### src/rtl/cpu_sequencer.sv
// Multi-cycle fetch/decode/execute sequencer for the 8-bit CPU with a 4x8 register file.
// Optional feature: define CPU_SEQ_JZ_EN to turn opcode 111 with nonzero [4:0] into JZ.
module cpu_sequencer (
    input  logic       clk,
    input  logic       rst,
    input  logic       start,
    output logic [7:0] pc_out,
    output logic       instr_req,
    input  logic [7:0] instr_in,
    input  logic       instr_valid,
    output logic [7:0] alu_a,
    output logic [7:0] alu_b,
    output logic [2:0] alu_sel,
    input  logic [7:0] alu_result,
    input  logic       alu_carry,
    input  logic [1:0] dbg_sel,
    output logic [7:0] dbg_data,
    output logic       zero_flag,
    output logic       carry_flag,
    output logic       busy,
    output logic       halted
);

    typedef enum logic [2:0] {
        IDLE      = 3'd0,
        FETCH     = 3'd1,
        DECODE    = 3'd2,
        EXEC      = 3'd3,
        FETCH_IMM = 3'd4,
        HALT      = 3'd5
    } state_t;

    state_t      state_reg, state_next;
    logic [7:0]  pc_reg, pc_next;
    logic [7:0]  ir_reg, ir_next;
    logic [7:0]  rf_reg [4];
    logic        zero_reg, carry_reg;
    logic        instr_req_reg, busy_reg, halted_reg;

    logic        wr_en;
    logic [7:0]  wr_data;
    logic        flags_en;
    logic [3:0]  rf_we;

    logic [2:0]  opcode;
    logic [1:0]  rd;
    logic [1:0]  rs;
    logic        is_jz;

    assign opcode = ir_reg[7:5];
    assign rd     = ir_reg[4:3];
    assign rs     = ir_reg[2:1];

`ifdef CPU_SEQ_JZ_EN
    assign is_jz = (opcode == 3'b111) && (ir_reg[4:0] != 5'd0);
`else
    assign is_jz = 1'b0;
`endif

    always_comb begin
        state_next = state_reg;
        pc_next    = pc_reg;
        ir_next    = ir_reg;
        wr_en      = 1'b0;
        wr_data    = alu_result;
        flags_en   = 1'b0;
        case (state_reg)
            IDLE: begin
                if (start) begin
                    state_next = FETCH;
                end
            end
            FETCH: begin
                if (instr_valid) begin
                    ir_next    = instr_in;
                    pc_next    = pc_reg + 8'd1;
                    state_next = DECODE;
                end
            end
            DECODE: begin
                if (opcode == 3'b110 || is_jz) begin
                    state_next = FETCH_IMM;
                end else if (opcode == 3'b111) begin
                    state_next = HALT;
                end else begin
                    state_next = EXEC;
                end
            end
            EXEC: begin
                wr_en      = 1'b1;
                flags_en   = 1'b1;
                state_next = FETCH;
            end
            FETCH_IMM: begin
                if (instr_valid) begin
                    state_next = FETCH;
                    if (is_jz) begin
                        // Flag is the one left by the last ALU op, not this instruction.
                        pc_next = zero_reg ? instr_in : pc_reg + 8'd1;
                    end else begin
                        wr_en   = 1'b1;
                        wr_data = instr_in;
                        pc_next = pc_reg + 8'd1;
                    end
                end
            end
            HALT: begin
                state_next = HALT;
            end
            default: begin
                state_next = IDLE;
            end
        endcase
    end

    genvar gi;
    generate
        for (gi = 0; gi < 4; gi++) begin : g_rf_we
            assign rf_we[gi] = wr_en && (rd == 2'(gi));
        end
    endgenerate

    always_ff @(posedge clk) begin
        if (rst) begin
            state_reg     <= IDLE;
            pc_reg        <= 8'd0;
            ir_reg        <= 8'd0;
            zero_reg      <= 1'b0;
            carry_reg     <= 1'b0;
            instr_req_reg <= 1'b0;
            busy_reg      <= 1'b0;
            halted_reg    <= 1'b0;
            for (int i = 0; i < 4; i++) begin
                rf_reg[i] <= 8'd0;
            end
        end else begin
            state_reg     <= state_next;
            pc_reg        <= pc_next;
            ir_reg        <= ir_next;
            instr_req_reg <= (state_next == FETCH) || (state_next == FETCH_IMM);
            busy_reg      <= (state_next != IDLE) && (state_next != HALT);
            halted_reg    <= (state_next == HALT);
            if (flags_en) begin
                zero_reg  <= (alu_result == 8'd0);
                carry_reg <= alu_carry;
            end
            for (int i = 0; i < 4; i++) begin
                if (rf_we[i]) begin
                    rf_reg[i] <= wr_data;
                end
            end
        end
    end

    // ALU inputs stay at zero except while executing so the shared ALU is quiet.
    always_comb begin
        alu_a   = 8'd0;
        alu_b   = 8'd0;
        alu_sel = 3'd0;
        if (state_reg == EXEC) begin
            alu_a   = rf_reg[rd];
            alu_b   = rf_reg[rs];
            alu_sel = opcode;
        end
    end

    assign dbg_data   = rf_reg[dbg_sel];
    assign pc_out     = pc_reg;
    assign instr_req  = instr_req_reg;
    assign busy       = busy_reg;
    assign halted     = halted_reg;
    assign zero_flag  = zero_reg;
    assign carry_flag = carry_reg;

endmodule

### config.mk
export PLATFORM = ihp-sg13g2
export DESIGN_NAME = cpu_sequencer
export DESIGN_NICKNAME = d
export VERILOG_FILES = /design/src/rtl/cpu_sequencer.sv
export SDC_FILE = /design/constraint.sdc
export NUM_CORES = 1
export LEC_CHECK = 0
export BUFFER_PORTS_ARGS = -buffer_cell sg13g2_buf_4
export CORE_ASPECT_RATIO = 0.6
export CORE_UTILIZATION = 47
export DETAILED_ROUTE_END_ITERATION = 8
export GPL_TIMING_DRIVEN = 0
export PLACE_DENSITY = 0.76
export SETUP_SLACK_MARGIN = 0.5
export SLEW_MARGIN = 20
export SYNTH_ARGS = -nofsm -noshare
export SYNTH_HDL_FRONTEND = slang
export SYNTH_SLANG_ARGS = --single-unit
### constraint.sdc
create_clock -name clk -period 1.7 [get_ports clk]
set_clock_uncertainty 0.05 [all_clocks]
set_input_delay 0.085 -clock clk [delete_from_list [all_inputs] [get_ports clk]]
set_output_delay 0.085 -clock clk [all_outputs]
set_load 0.01 [all_outputs]
# Word level (Yosys, flattened, before mapping)
# Memory sizes are Yosys's and may differ from the RTL's. A register that Yosys moved wholly into a read port is not among the register bits.
# Index checks and enable logic that the tools add are counted.
[word_totals]
reg_bits = 24
latch_bits = 0
ramBits = 32
romBits = 0
word_cells = 81
mem_count = 1
[mem_list]
columns = ["memory", "depth", "width", "rd", "rd_ports_with_merged_regs", "wr", "line", "rtl"]
rows = [
  ["rf_reg", 4, 8, 3, 2, 4, "36", "logic [7:0] rf_reg [4];"],
]
[op_classes]
add_sub_neg = 1
n_mul = 0
div_mod_pow = 0
order_cmp = 0
n_eq_ne = 15
shifts = 0
muxes = 38
n_bitwise = 4
reduce_logical = 14
[ops]
columns = ["operator", "count"]
rows = [
  ["$mux W8", 10],
  ["$eq A3 B3 Y1 const B", 6],
  ["$mux W3", 6],
  ["$pmux W3 S6", 1],
  ["$mux W1", 16],
  ["$add A8 B1 Y8 const B", 1],
  ["$logic_not A8 Y1", 1],
  ["$mux W2", 4],
  ["$eq A3 B1 Y1 const B", 2],
  ["$eq A3 B2 Y1 const B", 2],
  ["$logic_and A1 B1 Y1", 5],
  ["$eq A2 B2 Y1 const B", 2],
  ["$or A1 B1 Y1", 4],
  ["$reduce_and A2 Y1", 2],
  ["$logic_not A3 Y1", 1],
  ["$ne A3 B3 Y1 const B", 1],
  ["$reduce_bool A3 Y1", 1],
  ["$eq A2 B1 Y1 const B", 1],
  ["$logic_not A2 Y1", 1],
  ["$ne A2 B1 Y1 const B", 1],
  ["$pmux W1 S2", 1],
  ["$reduce_bool A2 Y1", 1],
  ["$reduce_or A2 Y1", 1],
  ["$logic_or A1 B1 Y1", 1],
]

# Longest topological paths before layout
# Gate-level depths: netlist of the first run.
[depth]
word_depth = 7
ltp_mapped = 7

# Least setup slack after synthesis of the first run
# No wires, ideal clock.
[synth_path]
path_kind = "reg-to-reg"
start = "reg state_reg[2]"
end = "mem rf_reg[1][0]"
arrival_time_ns = 1.072
t_required_ns = 1.528
slack_ns = 0.456
stages_incl_launch_ff = 6
path_buffers = 1
period_less_slack_ns = 1.244
path_cell_list = "dfrbpq_1 buf_16 nor2b_1 a22oi_1 nor4_2 mux2_1"
[synth_lines]
columns = ["element", "line", "rtl"]
rows = [
  ["start, declared", "33", "state_t state_reg, state_next;"],
  ["start signal, assigned", "137", "state_reg <= state_next;"],
  ["end, declared", "36", ""],
]

==> reports/results.ini, run 1 <==
[outcome]
outcome = complete, but fails checks
violations = max-fanout violations

[worst_setup_path]
max_stage_delay_ps = 250
cp_slowest_cell = or4_1
crit_arrival_ps = 1540
criticalPathCategory = flip-flop to flip-flop
cp_cell_sequence = buf_8 -> buf_16 -> buf_1 -> buf_2 -> nor2b_2 -> a22oi_1 -> or4_1 -> buf_8 -> mux2_1
critPathRequiredTime_ps = 1820
worst_path_dominant_cell_family = buffers and inverters
endpoint_kind = flip-flop
start_kind = flip-flop
crit_top_cell = buf_8
crit_buf_inv = 5
critical_path.max_fanout = 8

[placed_design]
dp_hpwl_um = 10100
place_congestion = 0.484
portBuffers = 60

[synth]
yosysSeqAreaShare_pct = 46.5
synth_area_per_cell_um2 = 20.8
synth_ff_type = dfrbpq_1
synth_compound_area_share_pct = 2.54
synth_seq_cells = 59
synth_area_leaders = dfrbpq_1 (46%), mux4_1 (15%), mux2_1 (12%)
synth_mux_area_share_pct = 27.0
syn-cell-area_um2 = 6220
yosys.area_share.simple_pct = 18.1
synthCells = 299
yosysUniqueCellTypes = 32
yosysTopAreaCellShare_pct = 46.5
synth_xor_xnor_area_share_pct = 1.87
yosysTopAreaCell = dfrbpq_1
yosysWarnings = 1
synth_comb_area_leader = multiplexers

[layout]
multi_input_area_um2 = 3270
final_cell_mix = tiehi (59), buf_4 (57), dfrbpq_1 (56)
n_fill_cell = 506
layout.nets = 514
largest_reg_flops = 32
diodes = 0
regArea_um2 = 2900
final_common_cell = tiehi
syn_to_final_growth_pct = 51.8
layout-drive-gt1-share_pct = 32.4

[grt]
globalRouteTotalUtil_pct = 8.86
grt_pass1_vias = 3018
grt.overflow.total = 0
antenna_found_initial = 0
grt_pass1_wl_um = 22100
grt_max_degree = 17

[route]
first_iter_violations = 205
wl_per_cell_um = 31.3
first_pass_iters = 4
drcViolationCount = 0
vias = 2903
ant_nets = 0
vias_per_cell = 5.88
wirelength_um = 15500

[sta]
drv_fanout = 1
max_freq_ghz = 0.705
maxSlewHeadroom_pct = 83.2
min_period_over_period_pct = 83.4
setup-violations-final = 0
min_period_ps = 1420
max_slew.worst_pin.slew_ps = 420
slew_violations = 0
grt_setup_unrepaired = true
final_hold_viol_count = 0
tns_ps = 0

[cts]
clock-root-buffer = buf_8
cts_tree = built
insertion_delay_ps = 290
clock_sinks = 59
cts-buffers-inserted = 17
cts.reportedPaths.clkPinSlew_ps = 30
clockBufferDepth = 2
cts-htree-levels = 4

[job]
drv_cap = 0

[power]
p_per_area_nw_per_um2 = 448
peakVddDrop_mv = 14.8
power_mw = 4.23
leakagePower_nw = 308

[die]
tap_cells = 0
core-area_um2 = 12900
start_util_pct = 48.4
die_area_um2 = 22800
die_x_um = 183
num_io_pins = 63
rows = 23
fp.dieH_um = 124

[worst_hold_path]
hold_path.class = primary input to flip-flop

-- cell type report --
| type | count | share of cell area, % |
|---|---|---|
| plain buffers | 21 | 3.33 |
| clock buffers | 17 | 7.94 |
| clock inverters | 5 | 0.288 |
| inverters | 5 | 0.288 |
| multi-input cells | 213 | 34.6 |
| flip-flops and latches | 59 | 30.7 |
| tie cells | 59 | 4.54 |
| repair buffers | 115 | 18.3 |
-- path summary, 6_finish.rpt --
kind            startpoint      endpoint  slack [ps]  depth (start not counted)
max           state_reg[0]  rf_reg[0][2]         280                          9
min          alu_result[0]     zero_flag          30                          4
max reg2reg   state_reg[0]  rf_reg[0][2]         280                          9
min reg2reg      ir_reg[1]     flip-flop         250                          2
-- what timing repair did --
item / CTS / global route
gates resized for setup: 52 / 51
cloned: 0 / 0
endpoints found under the setup margin: 74 / 75
setup buffers: 22 / 10
hold buffers: 11 / 0
endpoints found under the hold margin: 13 / 0
pin swaps: 11 / 12
-- stage by stage --
| stage | instances | area (µm²) | hold WS, ps | setup slack (ps) | utilization (%) |
|---|---|---|---|---|---|
| after floorplan | 357 | 6640 | 141 | 460 | - |
| after global placement | 417 | 7520 | 206 | 199 | 58.5 |
| after detailed placement | 429 | 7600 | 215 | -32.7 | 59.1 |
| after CTS | 484 | 9100 | 1.99 | 347 | 70.8 |
| after global routing | 494 | 9440 | 37.0 | 259 | 73.4 |
| final | 494 | 9440 | 25.0 | 282 | 73.4 |
-- power by group --
group          total [mW]  internal [mW]  switching (mW)
registers            1.93           1.91          0.0134
clock network        1.96           1.41           0.543
logic               0.343          0.199           0.144
-- tightest hold or removal path: cells and delay by family --
kind / cells / cell delay, ps
AO/OA/AOI/OAI: 1 / 60
AND/OR/NAND/NOR: 2 / 110
buffers and inverters: 1 / 70
-- logic make-up (layout without fill, tap and decap cells) --
family	after synthesis	in the layout
DFF	59	59
AOI/OAI and AO/OA	17	17
muxes	66	66
buffers and inverters	26	163
other	1	59
and+or+nand+nor	122	122
xor gates and xnor gates	8	8
-- routing by layer --
metal | global-route usage, % | wire length (µm) | vias to the layer above | part of all wire [%]
Metal1 | - | - | 1465 | -
Metal2 | 21.4 | 7910 | 1340 | 51
Metal3 | 14.6 | 6920 | 98 | 45
Metal4 | 0.158 | 638 | 0 | 4.1
Metal5 | 0 | 0 | - | 0
-- synthesized netlist by cell type, types with 3 or more instances --
master    count
xnor2_1       7
nand3b_1      3
nand2b_1      4
nor2b_1      51
mux2_1       42
dfrbpq_1     59
nand4_1       4
nand2_1      23
mux4_1       24
and2_1        7
nor4_1        8
nor3_1        3
inv_1         5
nor2_1        9
buf_1        15
o21ai_1       3
a21oi_1      12
buf_2         3
Note: power is estimated with default switching activity, not from simulation.
==> run 2: changes to the inputs <==
==> constraint.sdc (replaced) <==
create_clock -name clk -period 1.34 [get_ports clk]
set_clock_uncertainty 0.05 [all_clocks]
set_input_delay 0.067 -clock clk [delete_from_list [all_inputs] [get_ports clk]]
set_output_delay 0.067 -clock clk [all_outputs]
set_load 0.01 [all_outputs]
==> run 2 against run 1 <==
  * The run ends with negative hold slack, max-fanout violations, negative setup slack unresolved
  * Hold slack worse by 32 ps
  * Design area is 3.5% higher
  * Worst setup slack worse by 330 ps
  * Flip-flop and latch count stayed put
  * Die area stayed put
  * Register-to-register slack worse by 330 ps
  * Final cell count is 4.9% higher
  * Sequential share of layout area is 0.48 points lower
  * Clock-buffer cell count is 10 higher
  * Sequential power is 27% higher
  * Power is 30% higher
  * Non-clock buffer count is 14 higher
  * Critical endpoint is now rf_reg[2][0]
  * Largest power group unchanged
==> reports/results.ini, run 2 (synthesis results as in run 1) <==
[outcome]
outcome = complete, but fails checks  ; unchanged
violations = negative hold slack, max-fanout violations, negative setup slack  ; was max-fanout violations

[worst_setup_path]
crit_arrival_ps = 1510  ; was 1540 ps
criticalPathCategory = flip-flop to flip-flop  ; unchanged
critical_path.max_fanout = 8  ; unchanged
worstRegToRegCells = 7  ; was 9
start_kind = flip-flop  ; unchanged
critPathRequiredTime_ps = 1460  ; was 1820 ps
endpoint_kind = flip-flop  ; unchanged

[route]
wirelength_um = 15100  ; was 15500 µm
ant_nets = 0  ; unchanged
drcViolationCount = 0  ; unchanged
metal4_wirelength_um = 450  ; was 638 µm
wl_per_cell_um = 29.2  ; was 31.3 µm
vias_per_cell = 5.66  ; was 5.88
vias = 2933  ; was 2903
wl_metal2_um = 8110  ; was 7910 µm
first_pass_iters = 4  ; unchanged
dr_wl_metal3_um = 6450  ; was 6920 µm
first_iter_violations = 206  ; was 205

[power]
p_per_area_nw_per_um2 = 563  ; was 448 nW/µm²
leakagePower_nw = 297  ; was 308 nW
power_mw = 5.50  ; was 4.23 mW
peakVddDrop_mv = 12.2  ; was 14.8 mV

[layout]
largest_reg_flops = 32  ; unchanged
layout.nets = 528  ; was 514
n_fill_cell = 481  ; was 506
layout-drive-gt1-share_pct = 38.4  ; was 32.4%
diodes = 0  ; unchanged
regArea_um2 = 2950  ; was 2900 µm²
final_cell_mix = buf_4 (59), tiehi (59), buf_1 (49)  ; was tiehi (59), buf_4 (57), dfrbpq_1 (56)
syn_to_final_growth_pct = 57.1  ; was 51.8%
multi_input_area_um2 = 3310  ; was 3270 µm²

[sta]
max_slew.worst_pin.slew_ps = 300  ; was 420 ps
maxSlewHeadroom_pct = 88.0  ; was 83.2%
min_period_over_period_pct = 104  ; was 83.4%
layout_setup_ws_ps = -49.0  ; was 282 ps
final_hold_viol_count = 1  ; was 0
setup-violations-final = 11  ; was 0
drv_fanout = 1  ; unchanged
max_freq_ghz = 0.720  ; was 0.705 GHz
whs_ps = -6.66  ; was 25.0 ps
slew_violations = 0  ; unchanged
grt_setup_unrepaired = true  ; unchanged
min_period_ps = 1390  ; was 1420 ps

[grt]
globalRouteTotalUtil_pct = 8.54  ; was 8.86%
antenna_found_initial = 0  ; unchanged
grt_pass1_vias = 3012  ; was 3018
grt.overflow.total = 0  ; unchanged
grt_max_degree = 17  ; unchanged
grt_pass1_wl_um = 21600  ; was 22100 µm

[die]
die_x_um = 183  ; unchanged
start_util_pct = 48.4  ; unchanged
core-area_um2 = 12900  ; unchanged
tap_cells = 0  ; unchanged
die_area_um2 = 22800  ; unchanged
fp.dieH_um = 124  ; unchanged
num_io_pins = 63  ; unchanged
rows = 23  ; unchanged

[cts]
clock_sinks = 59  ; unchanged
clock-root-buffer = buf_8  ; unchanged
cts-buffers-inserted = 17  ; unchanged
cts.reportedPaths.clkPinSlew_ps = 30  ; about the same
insertion_delay_ps = 290  ; about the same
clockBufferDepth = 2  ; unchanged
cts_tree = built  ; unchanged
cts-htree-levels = 4  ; unchanged

[worst_hold_path]
hold_depth = 4  ; unchanged
hold_path.class = primary input to flip-flop  ; unchanged

[placed_design]
dp_hpwl_um = 9820  ; was 10100 µm
place_congestion = 0.491  ; was 0.484
place_ws_ps = -381  ; was -32.7 ps
portBuffers = 60  ; unchanged

[job]
drv_cap = 0  ; unchanged

run 2: cell count changes in the layout (fill, tap and decap cells not counted), sizes merged:
cell         change
buf             +23
dlygate4sd3      +1
run 2: final cells by class:
cell class | count | share of cell area, %
inverter | 5 | 0.279
timing repair buffer | 129 | 19.2
clock buffer | 27 | 8.42
buffer | 21 | 3.44
clock inverter | 5 | 0.279
multi-input combinational | 213 | 33.8
tie | 59 | 4.38
sequential | 59 | 30.2
run 2: per-stage QoR:
| step | instances | hold WS [ps] | area, µm² | TNS, ps | util (%) |
|---|---|---|---|---|---|
| finish | 518 | -6.66 | 9770 | -359 | 76.0 |
| global route | 518 | 13.7 | 9770 | -1400 | 76.0 |
| CTS | 502 | 0.490 | 9450 | 0 | 73.5 |
| detailed placement | 429 | 192 | 7760 | -4790 | 60.4 |
| global placement | 417 | 187 | 7670 | -1480 | 59.7 |
| floorplan | 357 | 116 | 6800 | 0 | - |
run 2: path summary, 6_finish.rpt:
path                      start           end  slack (ps)
setup / recovery   state_reg[1]  rf_reg[2][0]         -50
hold / removal    alu_result[3]     zero_flag          -7
setup reg to reg   state_reg[1]  rf_reg[2][0]         -50
hold reg to reg       ir_reg[2]     ir_reg[2]         250
run 2: what timing repair did:
item,in CTS,in global routing
setup buffers,29,16
gates resized for setup,81,28
hold buffers,12,0
pin swaps,14,13
setup endpoints to repair,86,86
endpoints found under the hold margin,13,0
run 2: report_power, final:
part	internal, mW	total [mW]	switching (mW)
registers	2.43	2.45	0.0169
clock network	1.88	2.60	0.719
logic	0.269	0.456	0.186
run 2: layer usage:
metal | global-route usage [%] | part of all wire [%]
Metal2 | 20.6 | 54
Metal4 | 0.0593 | 3.0
Metal3 | 14.2 | 43
Metal5 | 0 | 0.72
run 2: worst max-delay path, stage by stage (launching register included):
cell and delay [ps]:
dfrbpq_1 190, buf_8 90, buf_16 70, nand2b_2 110, o21ai_1 160, nand4_1 250
buf_4 180, mux2_1 150
==> run 3: changes to the inputs <==
--- a/config.mk
+++ b/config.mk
@@ -12,6 +12,7 @@
 export GPL_TIMING_DRIVEN = 0
 export PLACE_DENSITY = 0.76
 export SETUP_SLACK_MARGIN = 0.5
+export SKIP_CTS_REPAIR_TIMING = 1
 export SLEW_MARGIN = 20
 export SYNTH_ARGS = -nofsm -noshare
 export SYNTH_HDL_FRONTEND = slang
==> run 3 against run 2 <==
  * The run ends with max-fanout violations unresolved
  * Hold slack better by 22 ps
  * Non-clock buffer count is 21 lower
  * Sequential power hardly changed
  * Design area is 3.1% lower
  * Flip-flop and latch count stayed put
  * Via count is 3.0% lower
  * Clock-buffer cell count stayed put
  * Maximum frequency is 6.5% higher
  * Critical path depth stayed put
  * Final cell count is 4.1% lower
==> reports/results.ini, run 3 (synthesis results as in run 1) <==
[die]
rows = 23  ; unchanged
core-area_um2 = 12900  ; unchanged
die_x_um = 183  ; unchanged
tap_cells = 0  ; unchanged
num_io_pins = 63  ; unchanged
start_util_pct = 48.4  ; unchanged
fp.dieH_um = 124  ; unchanged
die_area_um2 = 22800  ; unchanged

[layout]
syn_to_final_growth_pct = 52.3  ; was 57.1%
final_cell_mix = buf_4 (61), tiehi (59), mux2_1 (42)  ; was buf_4 (59), tiehi (59), buf_1 (49)
fin_util_pct = 73.7  ; was 76.0%
final_common_cell = buf_4
layout.nets = 507  ; was 528
n_fill_cell = 508  ; was 481
diodes = 0  ; unchanged
largest_reg_flops = 32  ; unchanged
layout-drive-gt1-share_pct = 38.0  ; was 38.4%
finalNonFillerCells = 497  ; was 518

[route]
first_iter_violations = 135  ; was 206
first_pass_iters = 4  ; unchanged
dr_wl_metal3_um = 6310  ; was 6450 µm
ant_nets = 0  ; unchanged
vias_per_cell = 5.72  ; was 5.66
wirelength_um = 14200  ; was 15100 µm
wl_per_cell_um = 28.7  ; was 29.2 µm
drcViolationCount = 0  ; unchanged
metal4_wirelength_um = 263  ; was 450 µm
wl_metal2_um = 7660  ; was 8110 µm
vias = 2844  ; was 2933
dr.max_layer_used = Metal5  ; unchanged

[grt]
globalRouteTotalUtil_pct = 7.81  ; was 8.54%
grt_pass1_wl_um = 19800  ; was 21600 µm
grt_max_degree = 17  ; unchanged
grt.overflow.total = 0  ; unchanged
antenna_found_initial = 0  ; unchanged
grt_pass1_vias = 2777  ; was 3012

[sta]
grt_setup_unrepaired = true  ; unchanged
max_freq_ghz = 0.767  ; was 0.720 GHz
max_slew.worst_pin.slew_ps = 314  ; was 300 ps
maxSlewHeadroom_pct = 87.5  ; was 88.0%
slew_violations = 0  ; unchanged
layout_setup_ws_ps = 36.2  ; was -49.0 ps
min_period_ps = 1300  ; was 1390 ps
drv_fanout = 1  ; unchanged
min_period_over_period_pct = 97.3  ; was 104%
setup-violations-final = 0  ; was 11
final_hold_viol_count = 0  ; was 1

[cts]
insertion_delay_ps = 290  ; about the same
cts-buffers-inserted = 17  ; unchanged
cts.reportedPaths.clkPinSlew_ps = 30  ; about the same
clockBufferDepth = 2  ; unchanged
clock-root-buffer = buf_8  ; unchanged
cts_tree = built  ; unchanged
clock_sinks = 59  ; unchanged
cts-htree-levels = 4  ; unchanged

[placed_design]
portBuffers = 60  ; unchanged
place_ws_ps = -381  ; unchanged
place_congestion = 0.491  ; unchanged
dp_hpwl_um = 9820  ; unchanged
dp_cells = 429  ; unchanged

[outcome]
violations = max-fanout violations  ; was negative hold slack, max-fanout violations, negative setup slack
outcome = complete, but fails checks  ; unchanged

[worst_hold_path]
min_to = zero_flag  ; unchanged
hold_path.class = primary input to flip-flop  ; unchanged
min-delay-start = alu_result[4]  ; was alu_result[3]
hold_depth = 4  ; unchanged

[power]
power_mw = 5.45  ; was 5.50 mW
leakagePower_nw = 307  ; was 297 nW
peakVddDrop_mv = 15.9  ; was 12.2 mV
p_per_area_nw_per_um2 = 576  ; was 563 nW/µm²

[worst_setup_path]
rr_startpoint = state_reg[1]  ; unchanged
start_kind = flip-flop  ; unchanged
critical_path.max_fanout = 8  ; unchanged
rr_endpoint = rf_reg[2][3]  ; was rf_reg[2][0]
criticalPathCategory = flip-flop to flip-flop  ; unchanged
rrSetupSlack_ps = 40  ; was -50 ps
critPathRequiredTime_ps = 1460  ; about the same
crit_arrival_ps = 1420  ; was 1510 ps
endpoint_kind = flip-flop  ; unchanged
worstRegToRegCells = 7  ; unchanged

[job]
drv_cap = 0  ; unchanged

==> run 3: changes by cell type in the layout (fill, tap and decap cells not counted), moves of 2 or more <==
cell / change
dlygate4sd3_1: -4
buf_1: -11
nor2b_2: -3
buf_2: -3
buf_8: -4
nor2b_1: +3
buf_4: +2
==> run 3: critical path, cell delays in order, from the launching register on <==
cell and delay, ps:
dfrbpq_1 180, buf_8 80, buf_4 90, nand2b_2 130, o21ai_1 150, nand4_1 180, buf_4 170, mux2_1 150
==> run 3: layout make-up <==
type                            count  area, µm²  area share, %
Multi-Input combinational cell    213       3290           34.8
Clock inverter                      5       27.2          0.287
Clock buffer                       27        822           8.68
Inverter                            5       27.2          0.287
Timing Repair Buffer              108       1570           16.5
Tie cell                           59        428           4.52
Buffer                             21        357           3.78
Sequential cell                    59       2950           31.1
==> run 3: worst max-delay path by stage <==
stage,from,end,depth (start not counted)
2_1_floorplan,state_reg[0],rf_reg[1][0],5
3_3_place_gp,state_reg[1],rf_reg[1][1],5
3_5_place_dp,state_reg[0],rf_reg[1][6],6
4_1_cts,state_reg[0],rf_reg[1][6],6
5_1_grt,state_reg[1],rf_reg[2][6],7
6_report,state_reg[1],rf_reg[2][3],7
==> run 3: through the flow <==
step / TNS [ps] / hold WS, ps / area, µm²
6_report: 0 / 14.9 / 9470
5_1_grt: -28.6 / 19.4 / 9470
4_1_cts: -6610 / -111 / 8610
3_5_place_dp: -4790 / 192 / 7760
3_3_place_gp: -1480 / 187 / 7670
2_1_floorplan: 0 / 116 / 6800
==> run 3: power by group <==
| group | switching, mW | total (mW) | internal [mW] |
|---|---|---|---|
| sequential | 0.0160 | 2.45 | 2.43 |
| combinational | 0.174 | 0.411 | 0.237 |
| clock | 0.712 | 2.59 | 1.88 |
| total | 0.903 | 5.45 | 4.55 |
==> run 3: metal layers <==
layer | track usage (%) | vias up
Metal2 | 18.1 | 1333
Metal4 | 0 | 2
Metal5 | 0 | -
Metal3 | 13.5 | 53
Metal1 | - | 1456
